--- config.mk ---
export PLATFORM = asap7
export DESIGN_NAME = coprocessor0_timer_interrupt_flat
export DESIGN_NICKNAME = d
export VERILOG_FILES = /design/src/rtl/coprocessor0_timer_interrupt_if.sv /design/src/rtl/coprocessor0_timer_interrupt.sv /design/src/flat_wrapper.sv
export SDC_FILE = /design/constraint.sdc
export NUM_CORES = 1
export LEC_CHECK = 0
export BUFFER_PORTS_ARGS = -buffer_cell BUFx2_ASAP7_75t_R
export CAP_MARGIN = 20
export CELL_PAD_IN_SITES_DETAIL_PLACEMENT = 1
export CELL_PAD_IN_SITES_GLOBAL_PLACEMENT = 1
export CORE_ASPECT_RATIO = 1.4
export CORE_MARGIN = 1.5
export CORE_UTILIZATION = 48
export CORNER = TC
export DETAILED_ROUTE_END_ITERATION = 8
export GPL_ROUTABILITY_DRIVEN = 0
export MAX_ROUTING_LAYER = M5
export PLACE_DENSITY = 0.95
export SETUP_SLACK_MARGIN = 10.0
export SKIP_LAST_GASP = 1
export SYNTH_ARGS = -nofsm -noshare
export SYNTH_HDL_FRONTEND = slang
export SYNTH_SLANG_ARGS = --single-unit
--- constraint.sdc ---
# times in ps, capacitances in fF
create_clock -name clock -period 585 [get_ports clock]
set_clock_uncertainty 20 [all_clocks]
set_input_delay 58.5 -clock clock [delete_from_list [all_inputs] [get_ports clock]]
set_output_delay 58.5 -clock clock [all_outputs]
set_load 10 [all_outputs]
--- src/rtl/coprocessor0_timer_interrupt_if.sv ---
// coprocessor0_timer_interrupt_if: WB-stage to CP0 signal bundle
// master (WB/exception logic): drives MTC0 write, exception/ERET events and hardware interrupts;
//   receives read_data, epc_out, interrupt_pending, timer_interrupt
// slave (CP0): the reverse directions
interface coprocessor0_timer_interrupt_if #(
  parameter int DATA_WIDTH = 32,
  parameter int HW_INT_COUNT = 5
);
  logic write_enabled;
  logic [4:0] address_register;
  logic [2:0] address_select;
  logic [DATA_WIDTH-1:0] write_data;
  logic exception_valid;
  logic [4:0] exception_code;
  logic [DATA_WIDTH-1:0] exception_pc;
  logic exception_in_delay_slot;
  logic bad_vaddr_valid;
  logic [DATA_WIDTH-1:0] bad_vaddr;
  logic eret_flush;
  logic [HW_INT_COUNT-1:0] hardware_interrupt;
  logic [DATA_WIDTH-1:0] read_data;
  logic [DATA_WIDTH-1:0] epc_out;
  logic interrupt_pending;
  logic timer_interrupt;
  modport master (
    output write_enabled, address_register, address_select, write_data,
    output exception_valid, exception_code, exception_pc, exception_in_delay_slot,
    output bad_vaddr_valid, bad_vaddr, eret_flush, hardware_interrupt,
    input read_data, epc_out, interrupt_pending, timer_interrupt
  );
  modport slave (
    input write_enabled, address_register, address_select, write_data,
    input exception_valid, exception_code, exception_pc, exception_in_delay_slot,
    input bad_vaddr_valid, bad_vaddr, eret_flush, hardware_interrupt,
    output read_data, epc_out, interrupt_pending, timer_interrupt
  );
endinterface

--- src/rtl/coprocessor0_timer_interrupt.sv ---
// coprocessor0_timer_interrupt: MIPS CP0 register file with Count/Compare timer, interrupts and exception sequencing
// clock, reset : core clock, synchronous active-high reset
// cp0 (slave)  : MTC0 write / MFC0 read port, exception and ERET events, hardware interrupt lines,
//                EPC for ERET redirection, interrupt request and Cause.TI
module coprocessor0_timer_interrupt #(
  parameter int DATA_WIDTH = 32,
  parameter int HW_INT_COUNT = 5,
  parameter int COUNT_DIVIDE = 2
) (
  input logic clock,
  input logic reset,
  coprocessor0_timer_interrupt_if.slave cp0
);
  localparam int DIV_W = COUNT_DIVIDE > 1 ? $clog2(COUNT_DIVIDE) : 1;
  localparam logic [DIV_W-1:0] DIV_LAST = DIV_W'(COUNT_DIVIDE - 1);
  logic [DIV_W-1:0] div_q;
  logic [DATA_WIDTH-1:0] count_q, compare_q, epc_q, badvaddr_q;
  logic [7:0] im_q;
  logic exl_q, ie_q, bd_q, ti_q;
  logic [1:0] sw_ip_q;
  logic [5:0] hw_ip_q, hw_ext;
  logic [4:0] exc_code_q;
  logic [7:0] ip;
  logic [DATA_WIDTH-1:0] status, cause, rd;
  logic wr_en, wr_count, wr_compare, wr_status, wr_cause, wr_epc, tick;
  // An MTC0 in the same cycle as a committed exception is discarded.
  assign wr_en = cp0.write_enabled & ~cp0.exception_valid & (cp0.address_select == 3'd0);
  assign wr_count = wr_en & (cp0.address_register == 5'd9);
  assign wr_compare = wr_en & (cp0.address_register == 5'd11);
  assign wr_status = wr_en & (cp0.address_register == 5'd12);
  assign wr_cause = wr_en & (cp0.address_register == 5'd13);
  assign wr_epc = wr_en & (cp0.address_register == 5'd14);
  assign tick = div_q == DIV_LAST;
  // Hardware lines zero-extended to six so absent lines read as 0 in IP[7:2].
  always_comb begin
    hw_ext = '0;
    hw_ext[HW_INT_COUNT-1:0] = cp0.hardware_interrupt;
  end
  assign ip = {hw_ip_q[5] | ti_q, hw_ip_q[4:0], sw_ip_q};
  assign status = {9'd0, 1'b1, 6'd0, im_q, 6'd0, exl_q, ie_q};
  assign cause = {bd_q, ti_q, 14'd0, ip, 1'b0, exc_code_q, 2'd0};
  always_comb begin
    rd = '0;
    if (cp0.address_select == 3'd0)
      case (cp0.address_register)
        5'd8: rd = badvaddr_q;
        5'd9: rd = count_q;
        5'd11: rd = compare_q;
        5'd12: rd = status;
        5'd13: rd = cause;
        5'd14: rd = epc_q;
        default: rd = '0;
      endcase
  end
  assign cp0.read_data = rd;
  assign cp0.epc_out = epc_q;
  assign cp0.interrupt_pending = ie_q & ~exl_q & |(ip & im_q);
  assign cp0.timer_interrupt = ti_q;
  always_ff @(posedge clock) begin
    if (reset) begin
      div_q <= '0;
      count_q <= '0;
    end else if (wr_count) begin
      div_q <= '0;
      count_q <= cp0.write_data;
    end else if (tick) begin
      div_q <= '0;
      count_q <= count_q + 1'b1;
    end else begin
      div_q <= div_q + 1'b1;
    end
  end
  // Writing Compare acknowledges the timer and beats a coincident match.
  always_ff @(posedge clock) begin
    if (reset) begin
      compare_q <= '0;
      ti_q <= 1'b0;
    end else begin
      if (wr_compare) compare_q <= cp0.write_data;
      ti_q <= wr_compare ? 1'b0 : (count_q == compare_q) ? 1'b1 : ti_q;
    end
  end
  always_ff @(posedge clock) begin
    if (reset) begin
      im_q <= '0;
      ie_q <= 1'b0;
      exl_q <= 1'b0;
    end else begin
      exl_q <= cp0.exception_valid ? 1'b1 : cp0.eret_flush ? 1'b0 : wr_status ? cp0.write_data[1] : exl_q;
      if (wr_status) begin
        im_q <= cp0.write_data[15:8];
        ie_q <= cp0.write_data[0];
      end
    end
  end
  // EPC/BD only capture the first exception; a nested one keeps the original return point.
  always_ff @(posedge clock) begin
    if (reset) begin
      epc_q <= '0;
      bd_q <= 1'b0;
      exc_code_q <= '0;
      badvaddr_q <= '0;
    end else if (cp0.exception_valid) begin
      exc_code_q <= cp0.exception_code;
      if (!exl_q) begin
        epc_q <= cp0.exception_in_delay_slot ? cp0.exception_pc - DATA_WIDTH'(4) : cp0.exception_pc;
        bd_q <= cp0.exception_in_delay_slot;
      end
      if (cp0.bad_vaddr_valid) badvaddr_q <= cp0.bad_vaddr;
    end else if (wr_epc) begin
      epc_q <= cp0.write_data;
    end
  end
  always_ff @(posedge clock) begin
    if (reset) begin
      sw_ip_q <= '0;
      hw_ip_q <= '0;
    end else begin
      hw_ip_q <= hw_ext;
      if (wr_cause) sw_ip_q <= cp0.write_data[9:8];
    end
  end
endmodule

--- src/flat_wrapper.sv ---
// flat-port wrapper written by rule: the top's interface ports become plain ports
module coprocessor0_timer_interrupt_flat 
#(
  parameter int DATA_WIDTH = 32,
  parameter int HW_INT_COUNT = 5,
  parameter int COUNT_DIVIDE = 2
)
  (clock, reset, cp0_write_enabled, cp0_address_register, cp0_address_select, cp0_write_data, cp0_exception_valid, cp0_exception_code, cp0_exception_pc, cp0_exception_in_delay_slot, cp0_bad_vaddr_valid, cp0_bad_vaddr, cp0_eret_flush, cp0_hardware_interrupt, cp0_read_data, cp0_epc_out, cp0_interrupt_pending, cp0_timer_interrupt);
  coprocessor0_timer_interrupt_if #(.DATA_WIDTH(DATA_WIDTH), .HW_INT_COUNT(HW_INT_COUNT)) cp0_i ();
  input logic clock;
  input logic reset;
  input wire logic [$bits(cp0_i.write_enabled)-1:0] cp0_write_enabled;
  input wire logic [$bits(cp0_i.address_register)-1:0] cp0_address_register;
  input wire logic [$bits(cp0_i.address_select)-1:0] cp0_address_select;
  input wire logic [$bits(cp0_i.write_data)-1:0] cp0_write_data;
  input wire logic [$bits(cp0_i.exception_valid)-1:0] cp0_exception_valid;
  input wire logic [$bits(cp0_i.exception_code)-1:0] cp0_exception_code;
  input wire logic [$bits(cp0_i.exception_pc)-1:0] cp0_exception_pc;
  input wire logic [$bits(cp0_i.exception_in_delay_slot)-1:0] cp0_exception_in_delay_slot;
  input wire logic [$bits(cp0_i.bad_vaddr_valid)-1:0] cp0_bad_vaddr_valid;
  input wire logic [$bits(cp0_i.bad_vaddr)-1:0] cp0_bad_vaddr;
  input wire logic [$bits(cp0_i.eret_flush)-1:0] cp0_eret_flush;
  input wire logic [$bits(cp0_i.hardware_interrupt)-1:0] cp0_hardware_interrupt;
  output wire logic [$bits(cp0_i.read_data)-1:0] cp0_read_data;
  output wire logic [$bits(cp0_i.epc_out)-1:0] cp0_epc_out;
  output wire logic [$bits(cp0_i.interrupt_pending)-1:0] cp0_interrupt_pending;
  output wire logic [$bits(cp0_i.timer_interrupt)-1:0] cp0_timer_interrupt;
  assign cp0_i.write_enabled = cp0_write_enabled;
  assign cp0_i.address_register = cp0_address_register;
  assign cp0_i.address_select = cp0_address_select;
  assign cp0_i.write_data = cp0_write_data;
  assign cp0_i.exception_valid = cp0_exception_valid;
  assign cp0_i.exception_code = cp0_exception_code;
  assign cp0_i.exception_pc = cp0_exception_pc;
  assign cp0_i.exception_in_delay_slot = cp0_exception_in_delay_slot;
  assign cp0_i.bad_vaddr_valid = cp0_bad_vaddr_valid;
  assign cp0_i.bad_vaddr = cp0_bad_vaddr;
  assign cp0_i.eret_flush = cp0_eret_flush;
  assign cp0_i.hardware_interrupt = cp0_hardware_interrupt;
  assign cp0_read_data = cp0_i.read_data;
  assign cp0_epc_out = cp0_i.epc_out;
  assign cp0_interrupt_pending = cp0_i.interrupt_pending;
  assign cp0_timer_interrupt = cp0_i.timer_interrupt;
  coprocessor0_timer_interrupt #(.DATA_WIDTH(DATA_WIDTH), .HW_INT_COUNT(HW_INT_COUNT), .COUNT_DIVIDE(COUNT_DIVIDE)) u_core (.clock(clock), .reset(reset), .cp0(cp0_i));
endmodule
==> impl_metrics.ini, run 1 <==
[drt]
drtAntennaViolNets = 0
avgViaCountPerCell = 8.25
route.detailed.drc = 0
wirelength_m2_um = 1490
initialDrtViolationCount = 292
routedWlPerCell_um = 3.04
vias = 11900
dr.pass1.iters = 4
routed_wirelength_um = 4400
wl_m3_um = 2230
routed-wl-m4_um = 487

[floorplan]
fp.dieW_um = 17.1
rows = 72
ios = 187
chipHeight_um = 22.7
fp.coreArea_um2 = 273
initial_core_util_pct = 48.8
die_area_um2 = 388

[clock_network]
cts-buffers-inserted = 17
cts_tree = done
htreeDepth = 4
clock_latency_ps = 88
ctsRootBufferMaster = BUFx4
cts_resized = 0
clock-sinks = 153
ctsLongestPathBuffers = 2
postCtsSetupBuffers = 0
cts.clk_slew.worst_paths_ps = 16

[flow_run]
cap_violations = 0

[grt]
grt_pass1_wl_um = 6340
global_route.usage.m3_pct = 28.6
grt_pass1_vias = 10900
gr-usage-m4_pct = 3.62
grt_util_m2_pct = 27.7
busiest_layer = M3
grt_max_degree = 64
grt_use_total_pct = 17.3
gr-total-overflow = 0

[sta]
tightest_slew_ps = 253
fmax_ghz = 2.22
report.final.slew_viol_count = 0
rsz0062_at_grt = false
hold_ws_ps = 5.65
timing.final.crit_share_pct = 77.1
setup-violations-final = 0
layout_min_cycle_time_ps = 451
fin_tns_setup_ps = 0
slew_headroom_pct = 21.0
final_hold_viol_count = 0

[place]
dp_hpwl_um = 3080
io_buffers = 186

[power]
p_int_mw = 0.575
powerDensity_nw_per_um2 = 4850
leakage_nw = 151
switchingPower_mw = 0.209
clkPwrFrac_pct = 40.3
seqPwrFrac_pct = 43.3
combPwrFrac_pct = 16.4
max-vdd-ir-drop_mv = 2.06
switching_share_pct = 26.6

[synthesis]
yosysSeqAreaShare_pct = 33.5
syn_nets = 1145
synth_seq_cells = 153
yosys.cell_types.count = 33
synth_ff_type = DFFHQNx1
yosys.area_share.simple_pct = 22.7
synth-compound-area-share_pct = 29.3
synth_xor_area_share_pct = 7.27
synth_fa_ha_area_share_pct = 0
synthCells = 1024
async_reset_ff_share_pct = 0
syn_avg_cell_area_um2 = 0.130
synth_comb_area_leader = compound AO/OA/AOI/OAI gates
syn-cell-area_um2 = 133
ys_warn_count = 1

[final_layout]
final_cell_mix = BUFx2, DFFHQNx1, OA211x2, NAND2x1, INVx1
num_antenna_cells = 0
drive_gt1_share_pct = 50.5
fillers = 1999
layout_commonest_cell = BUFx2
syn2layout_area_growth_pct = 21.2
final_net_count = 1410

[run_status]
outcome = completed

[critical_path]
cp_data_arrival_time_ps = 373
worst-setup-path-type = primary input to primary output
required_ps = 506
cp-start-kind = primary input
end_kind = primary output
cp_max_fo = 19

[hold_path]
min_path_type = primary input to flip-flop
==> logic make-up after synthesis <==
kind of cell | after synthesis
flip-flops | 153
AO/OA/AOI/OAI | 324
AND/OR/NAND/NOR | 330
buffers and inverters | 157
XOR/XNOR | 60
==> synthesized netlist by cell type (20+ instances only) <==
master / instances / area share (%)
AO21x1: 37 / 2.4
OR4x1: 37 / 2.8
NAND2x1: 103 / 6.8
AND3x1: 25 / 1.6
NOR2x1: 20 / 1.3
OAI22x1: 60 / 6.6
OR2x2: 20 / 1.3
OR3x1: 56 / 3.7
XOR2x2: 33 / 4.0
BUFx2: 88 / 4.8
XNOR2x2: 23 / 2.8
DFFHQNx1: 153 / 33
AND2x2: 40 / 2.6
OA211x2: 107 / 9.4
OA21x2: 44 / 3.4
OR5x1: 20 / 1.8
INVx1: 67 / 2.2
==> sequential cells by signal, summed over array words and instances, names as in the netlist <==
register and count:
u_core.badvaddr_q 32, u_core.ie_q 1, u_core.sw_ip_q 2, u_core.cp0.epc_out 32, u_core.im_q 8, u_core.count_q 32
u_core.exc_code_q 5, u_core.cp0.timer_interrupt 1, u_core.div_q 1, u_core.compare_q 32, u_core.exl_q 1, u_core.bd_q 1
u_core.hw_ip_q 5
==> per-layer routing <==
metal	vias up	share of wire, %
M1	4252	-
M6	0	0
M7	-	0
M5	0	4.2
M3	980	51
M4	162	11
M2	6542	34
==> cell type report <==
| class | instances | area (µm²) | share of cell area (%) |
|---|---|---|---|
| flip-flops and latches | 153 | 44.6 | 27.6 |
| repair buffers | 336 | 25.0 | 15.5 |
| well taps | 144 | 4.20 | 2.60 |
| multi-input cells | 714 | 79.0 | 48.9 |
| inverters | 67 | 2.96 | 1.83 |
| clock buffers | 30 | 5.55 | 3.44 |
| clock inverters | 2 | 0.146 | 0.0903 |
==> worst max-delay path, stage by stage <==
cell	delay, ps
BUFx2	18
INVx1	14
OR5x1	113
BUFx3	58
OAI22x1	19
OR3x1	25
AND2x2	20
BUFx2	38
==> worst paths after layout <==
kind / startpoint / endpoint / slack [ps] / depth (start not counted)
max reg2reg: u_core.count_q[1]$_SDFFE_PP0P_ / u_core.count_q[20]$_SDFFE_PP0P_ / 209 / 6
max: cp0_address_register[0] / cp0_read_data[12] / 134 / 8
min reg2reg: u_core.cp0.epc_out[7]$_SDFFE_PP0P_ / u_core.cp0.epc_out[7]$_SDFFE_PP0P_ / 59 / 2
min: cp0_write_data[31] / u_core.compare_q[31]$_SDFFE_PP0P_ / 6 / 3
==> through the flow <==
stage / power (mW) / setup slack [ps] / cells / cell area (µm²) / utilization (%)
after floorplan: 0.424 / 232 / 1024 / 133 / -
after global placement: 0.458 / 143 / 1284 / 146 / 53.6
after detailed placement: 0.460 / 143 / 1284 / 146 / 53.6
after CTS: 0.775 / 146 / 1419 / 160 / 58.4
after global routing: 0.797 / 136 / 1446 / 161 / 59.2
final: 0.784 / 134 / 1446 / 161 / 59.2
==> power groups by stage <==
stage	registers, mW	clock network, mW	logic (mW)
floorplan	0.344	0	0.0803
global placement	0.348	0	0.110
detailed placement	0.348	0	0.112
CTS	0.339	0.312	0.124
global route	0.339	0.326	0.133
finish	0.339	0.316	0.129
==> repair_timing <==
item / CTS / global route
hold buffers: 103 / 27
setup endpoints to repair: 0 / 0
hold endpoints to repair: 117 / 27
(Power assumes the default switching activity.)
==> inputs of run 2 (changes only) <==
Settings changed: CORE_UTILIZATION 48 to 45, PLACE_DENSITY 0.95 to 0.92.
Clock period 585 ps to 430 ps, I/O delays scaled along.
==> impl_metrics.ini, run 2 (same netlist as run 1, synthesis figures left out) <==
[sta]
hold_ws_ps = 4.11
setup-violations-final = 0
layout_min_cycle_time_ps = 392
final_hold_viol_count = 0
timing.final.crit_share_pct = 91.2
rsz0062_at_grt = false
slew_headroom_pct = 44.5
fin_tns_setup_ps = 0
tightest_slew_ps = 178
fmax_ghz = 2.55
report.final.slew_viol_count = 0

[critical_path]
slowest_delay_ps = 95
cp_top_family = simple AND/OR/NAND/NOR gates
path_buf_inv = 3
required_ps = 367
crit_path_top_delay_cell = OR4x1
cp_max_fo = 17
timing.critical_path.mode_cell = BUFx2
cp-start-kind = primary input
path_cells = BUFx2, NAND2x1, OR4x1, BUFx6f, OAI22x1, OR3x1, AND2x2, BUFx2
end_kind = primary output
cp_data_arrival_time_ps = 329
worst-setup-path-type = primary input to primary output

[floorplan]
rows = 74
die_area_um2 = 410
ios = 187
fp.coreArea_um2 = 290
fp.dieW_um = 17.5
initial_core_util_pct = 45.9
chipHeight_um = 23.4

[final_layout]
drive_gt1_share_pct = 54.5
final_net_count = 1528
syn2layout_area_growth_pct = 28.3
final_cell_mix = BUFx2, DFFHQNx1, OA211x2, NAND2x1, INVx1
final_area_um2 = 171
fillers = 2108
layout_commonest_cell = BUFx2
final_core_util_pct = 58.9
num_antenna_cells = 0

[grt]
grt_pass1_vias = 12100
gr-total-overflow = 0
grt_max_degree = 65
grt_pass1_wl_um = 7210
grt_use_total_pct = 18.7

[drt]
vias = 12600
route.detailed.drc = 0
routedWlPerCell_um = 3.17
routed_wirelength_um = 4970
drtAntennaViolNets = 0
initialDrtViolationCount = 334
avgViaCountPerCell = 8.07
dr.pass1.iters = 4

[clock_network]
cts.clk_slew.worst_paths_ps = 15
htreeDepth = 4
ctsRootBufferMaster = BUFx4
clock_latency_ps = 91
cts_tree = done
postCtsSetupBuffers = 0
clock-sinks = 153
cts-buffers-inserted = 17
ctsLongestPathBuffers = 2

[power]
max-vdd-ir-drop_mv = 2.84
powerDensity_nw_per_um2 = 6490
leakage_nw = 163

[hold_path]
min_path_type = primary input to flip-flop

[place]
io_buffers = 186
place_area_um2 = 148
dp_hpwl_um = 3170

[flow_run]
cap_violations = 0

[run_status]
outcome = completed
==> run 2: changes by cell type in the layout (fill, tap and decap cells not counted), sizes merged <==
cell / delta
INV: -1
BUF: +118
==> run 2: worst reg2reg max path: stages, from the launching register on <==
cell and delay [ps]:
DFFHQNx1 78, OR4x1 58, OR3x1 67, OR4x1 62
OR3x1 37, AO21x1 26, AOI21x1 15
==> run 2: timing repair <==
item,in CTS,in global routing
endpoints found under the hold margin,145,18
resized for setup,0,0
hold buffers,215,18
==> run 2: area by class of cell <==
type                       instances  area, µm²  area share (%)
multi-input combinational        714       79.0            46.2
sequential                       153       44.6            26.1
timing repair buffer             454       34.1            19.9
clock buffer                      30       5.88            3.44
tap                              148       4.32            2.53
inverter                          67       2.96            1.73
clock inverter                     1     0.0729          0.0427
==> run 2: where the power goes <==
group          internal [mW]  switching (mW)  leakage [nW]
clock                  0.280           0.171          8.76
sequential             0.442          0.0188          34.0
combinational         0.0912           0.108           120
==> run 2: through the flow <==
step | std cells | setup slack, ps | power (mW)
after floorplan | 1024 | 90.0 | 0.577
after global placement | 1303 | 49.7 | 0.627
after detailed placement | 1303 | 43.9 | 0.629
after CTS | 1549 | 45.6 | 1.09
after global routing | 1567 | 32.8 | 1.12
final | 1567 | 37.8 | 1.11
==> run 2: path summary, 6_finish.rpt <==
path	from	depth (start not counted)	end	slack, ps
worst max-delay path	cp0_address_register[2]	8	cp0_read_data[8]	38
worst min-delay path	cp0_bad_vaddr[19]	4	u_core.badvaddr_q[19]$_SDFFE_PP0P_	4
worst max register to register	u_core.count_q[4]$_SDFFE_PP0P_	6	u_core.count_q[29]$_SDFFE_PP0P_	47
worst min register to register	u_core.cp0.epc_out[7]$_SDFFE_PP0P_	2	u_core.cp0.epc_out[7]$_SDFFE_PP0P_	56
==> run 2: routing by layer <==
layer  vias to the layer above  GRT usage (%)  routed length [µm]
M3                        1102           31.3                2560
M2                        6818           28.2                1540
M4                         241           3.85                 527
M1                        4487              -                   -
M6                           0              -                   0
M7                           -              -                   0
M5                           0           6.28                 340
==> inputs of run 3 (changes only) <==
Settings changed: CORE_ASPECT_RATIO 1.4 to 0.8, CORE_MARGIN 1.5 to 2.
==> impl_metrics.ini, run 3 (same netlist as run 1, synthesis figures left out) <==
[critical_path]
cp_top_family = buffers and inverters
path_cells = BUFx2, INVx1, OR5x1, BUFx3, OAI22x1, OA21x2, BUFx2
required_ps = 367
timing.critical_path.mode_cell = BUFx2
path_buf_inv = 4
end_kind = primary output
worst_r2r_startpoint = u_core.count_q[7]$_SDFFE_PP0P_
rr_worst_depth = 6
ff2ff_setup_slack_ps = 49
slowest_delay_ps = 97
cp_num_cells = 7
crit_path_top_delay_cell = OR5x1
worst-setup-path-type = primary input to primary output
reg2reg_to = u_core.count_q[20]$_SDFFE_PP0P_
cp_max_fo = 12
cp_data_arrival_time_ps = 329
cp-start-kind = primary input

[grt]
grt_use_total_pct = 16.1
gr-total-overflow = 0
grt_pass1_vias = 11400
grt_pass1_wl_um = 7010
grt_max_degree = 72

[drt]
initialDrtViolationCount = 371
route.detailed.drc = 0
routedWlPerCell_um = 3.22
avgViaCountPerCell = 8.20
dr.pass1.iters = 4
routed_wirelength_um = 4890
drtAntennaViolNets = 0
vias = 12400

[clock_network]
cts_tree = done
postCtsSetupBuffers = 0
ctsRootBufferMaster = BUFx4
ctsLongestPathBuffers = 2
cts-buffers-inserted = 17
cts_hold_buf = 197
cts_resized = 0
cts.clk_slew.worst_paths_ps = 20
htreeDepth = 4
clock_latency_ps = 87
clock-sinks = 153

[sta]
layout_min_cycle_time_ps = 392
timing.final.crit_share_pct = 91.2
setup-violations-final = 0
report.final.slew_viol_count = 0
rsz0062_at_grt = false
layout_setup_ws_ps = 38.0
tightest_slew_ps = 171
fmax_ghz = 2.55
fin_tns_setup_ps = 0
final_hold_viol_count = 0
slew_headroom_pct = 46.4

[final_layout]
syn2layout_area_growth_pct = 27.3
final_cell_mix = BUFx2, DFFHQNx1, OA211x2, NAND2x1, INVx1
layout_commonest_cell = BUFx2
drive_gt1_share_pct = 54.1
final_core_util_pct = 58.5
final_area_um2 = 170
final_net_count = 1512
num_antenna_cells = 0

[floorplan]
fp.dieW_um = 23.2
rows = 56
fp.coreArea_um2 = 290
ios = 187
initial_core_util_pct = 46.0
die_area_um2 = 450
chipHeight_um = 19.4

[power]
leakage_nw = 161
p_int_mw = 0.749
clkPwrFrac_pct = 39.3
switching_share_pct = 30.5
seqPwrFrac_pct = 42.6
combPwrFrac_pct = 18.1
powerDensity_nw_per_um2 = 6360
switchingPower_mw = 0.329
max-vdd-ir-drop_mv = 3.32

[hold_path]
holdCritStartpoint = cp0_write_data[11]
min_path_type = primary input to flip-flop
hold_depth = 5
holdPathEnd = u_core.cp0.epc_out[11]$_SDFFE_PP0P_

[run_status]
outcome = completed

[place]
io_buffers = 186
dp_hpwl_um = 3320
place_area_um2 = 147
pre_cts_ws_ps = 50.0

[flow_run]
cap_violations = 0
==> run 3: tightest hold or removal path, delay by kind of cell <==
kind	cells	cell delay, ps
buf+inv	2	40
compound gates	3	39
==> run 3: power by group through the flow <==
stage                     Combinational, mW  Clock (mW)  Sequential [mW]
after global routing                  0.201       0.435            0.459
after floorplan                       0.109           0            0.468
after detailed placement              0.157           0            0.473
final                                 0.195       0.424            0.459
after CTS                             0.189       0.419            0.459
after global placement                0.155           0            0.473
==> run 3: metrics by stage <==
step                      power (mW)  hold WS (ps)  cells
after CTS                       1.07         0.196   1496
after floorplan                0.577          29.0   1024
final                           1.08          1.48   1516
after detailed placement       0.629          45.8   1267
after global placement         0.628          45.9   1267
after global routing            1.10        -0.402   1516
==> run 3: per-layer routing <==
layer	vias up	GRT usage, %	routed length, µm
M5	0	3.31	206
M4	157	5.20	742
M7	-	-	0
M1	4454	-	-
M3	1161	23.9	2260
M6	0	-	0
M2	6665	28.2	1680
==> run 3: worst max path at each step <==
stage	start	end	slack [ps]
final	cp0_address_register[1]	cp0_read_data[29]	38
after global routing	cp0_address_register[1]	cp0_read_data[28]	32
after global placement	cp0_address_register[1]	cp0_read_data[25]	53
after CTS	cp0_address_register[1]	cp0_read_data[24]	48
after detailed placement	cp0_address_register[1]	cp0_read_data[24]	50
after floorplan	u_core.count_q[1]$_SDFFE_PP0P_	u_core.count_q[29]$_SDFFE_PP0P_	90
==> run 3: area by class of cell <==
type | count | area (µm²)
multi-input cells | 714 | 79.0
clock buffers | 20 | 4.13
flip-flops and latches | 153 | 44.6
repair buffers | 438 | 32.8
fillers | 2101 | 120
well taps | 112 | 3.27
inverters | 67 | 2.96
clock inverters | 12 | 2.78
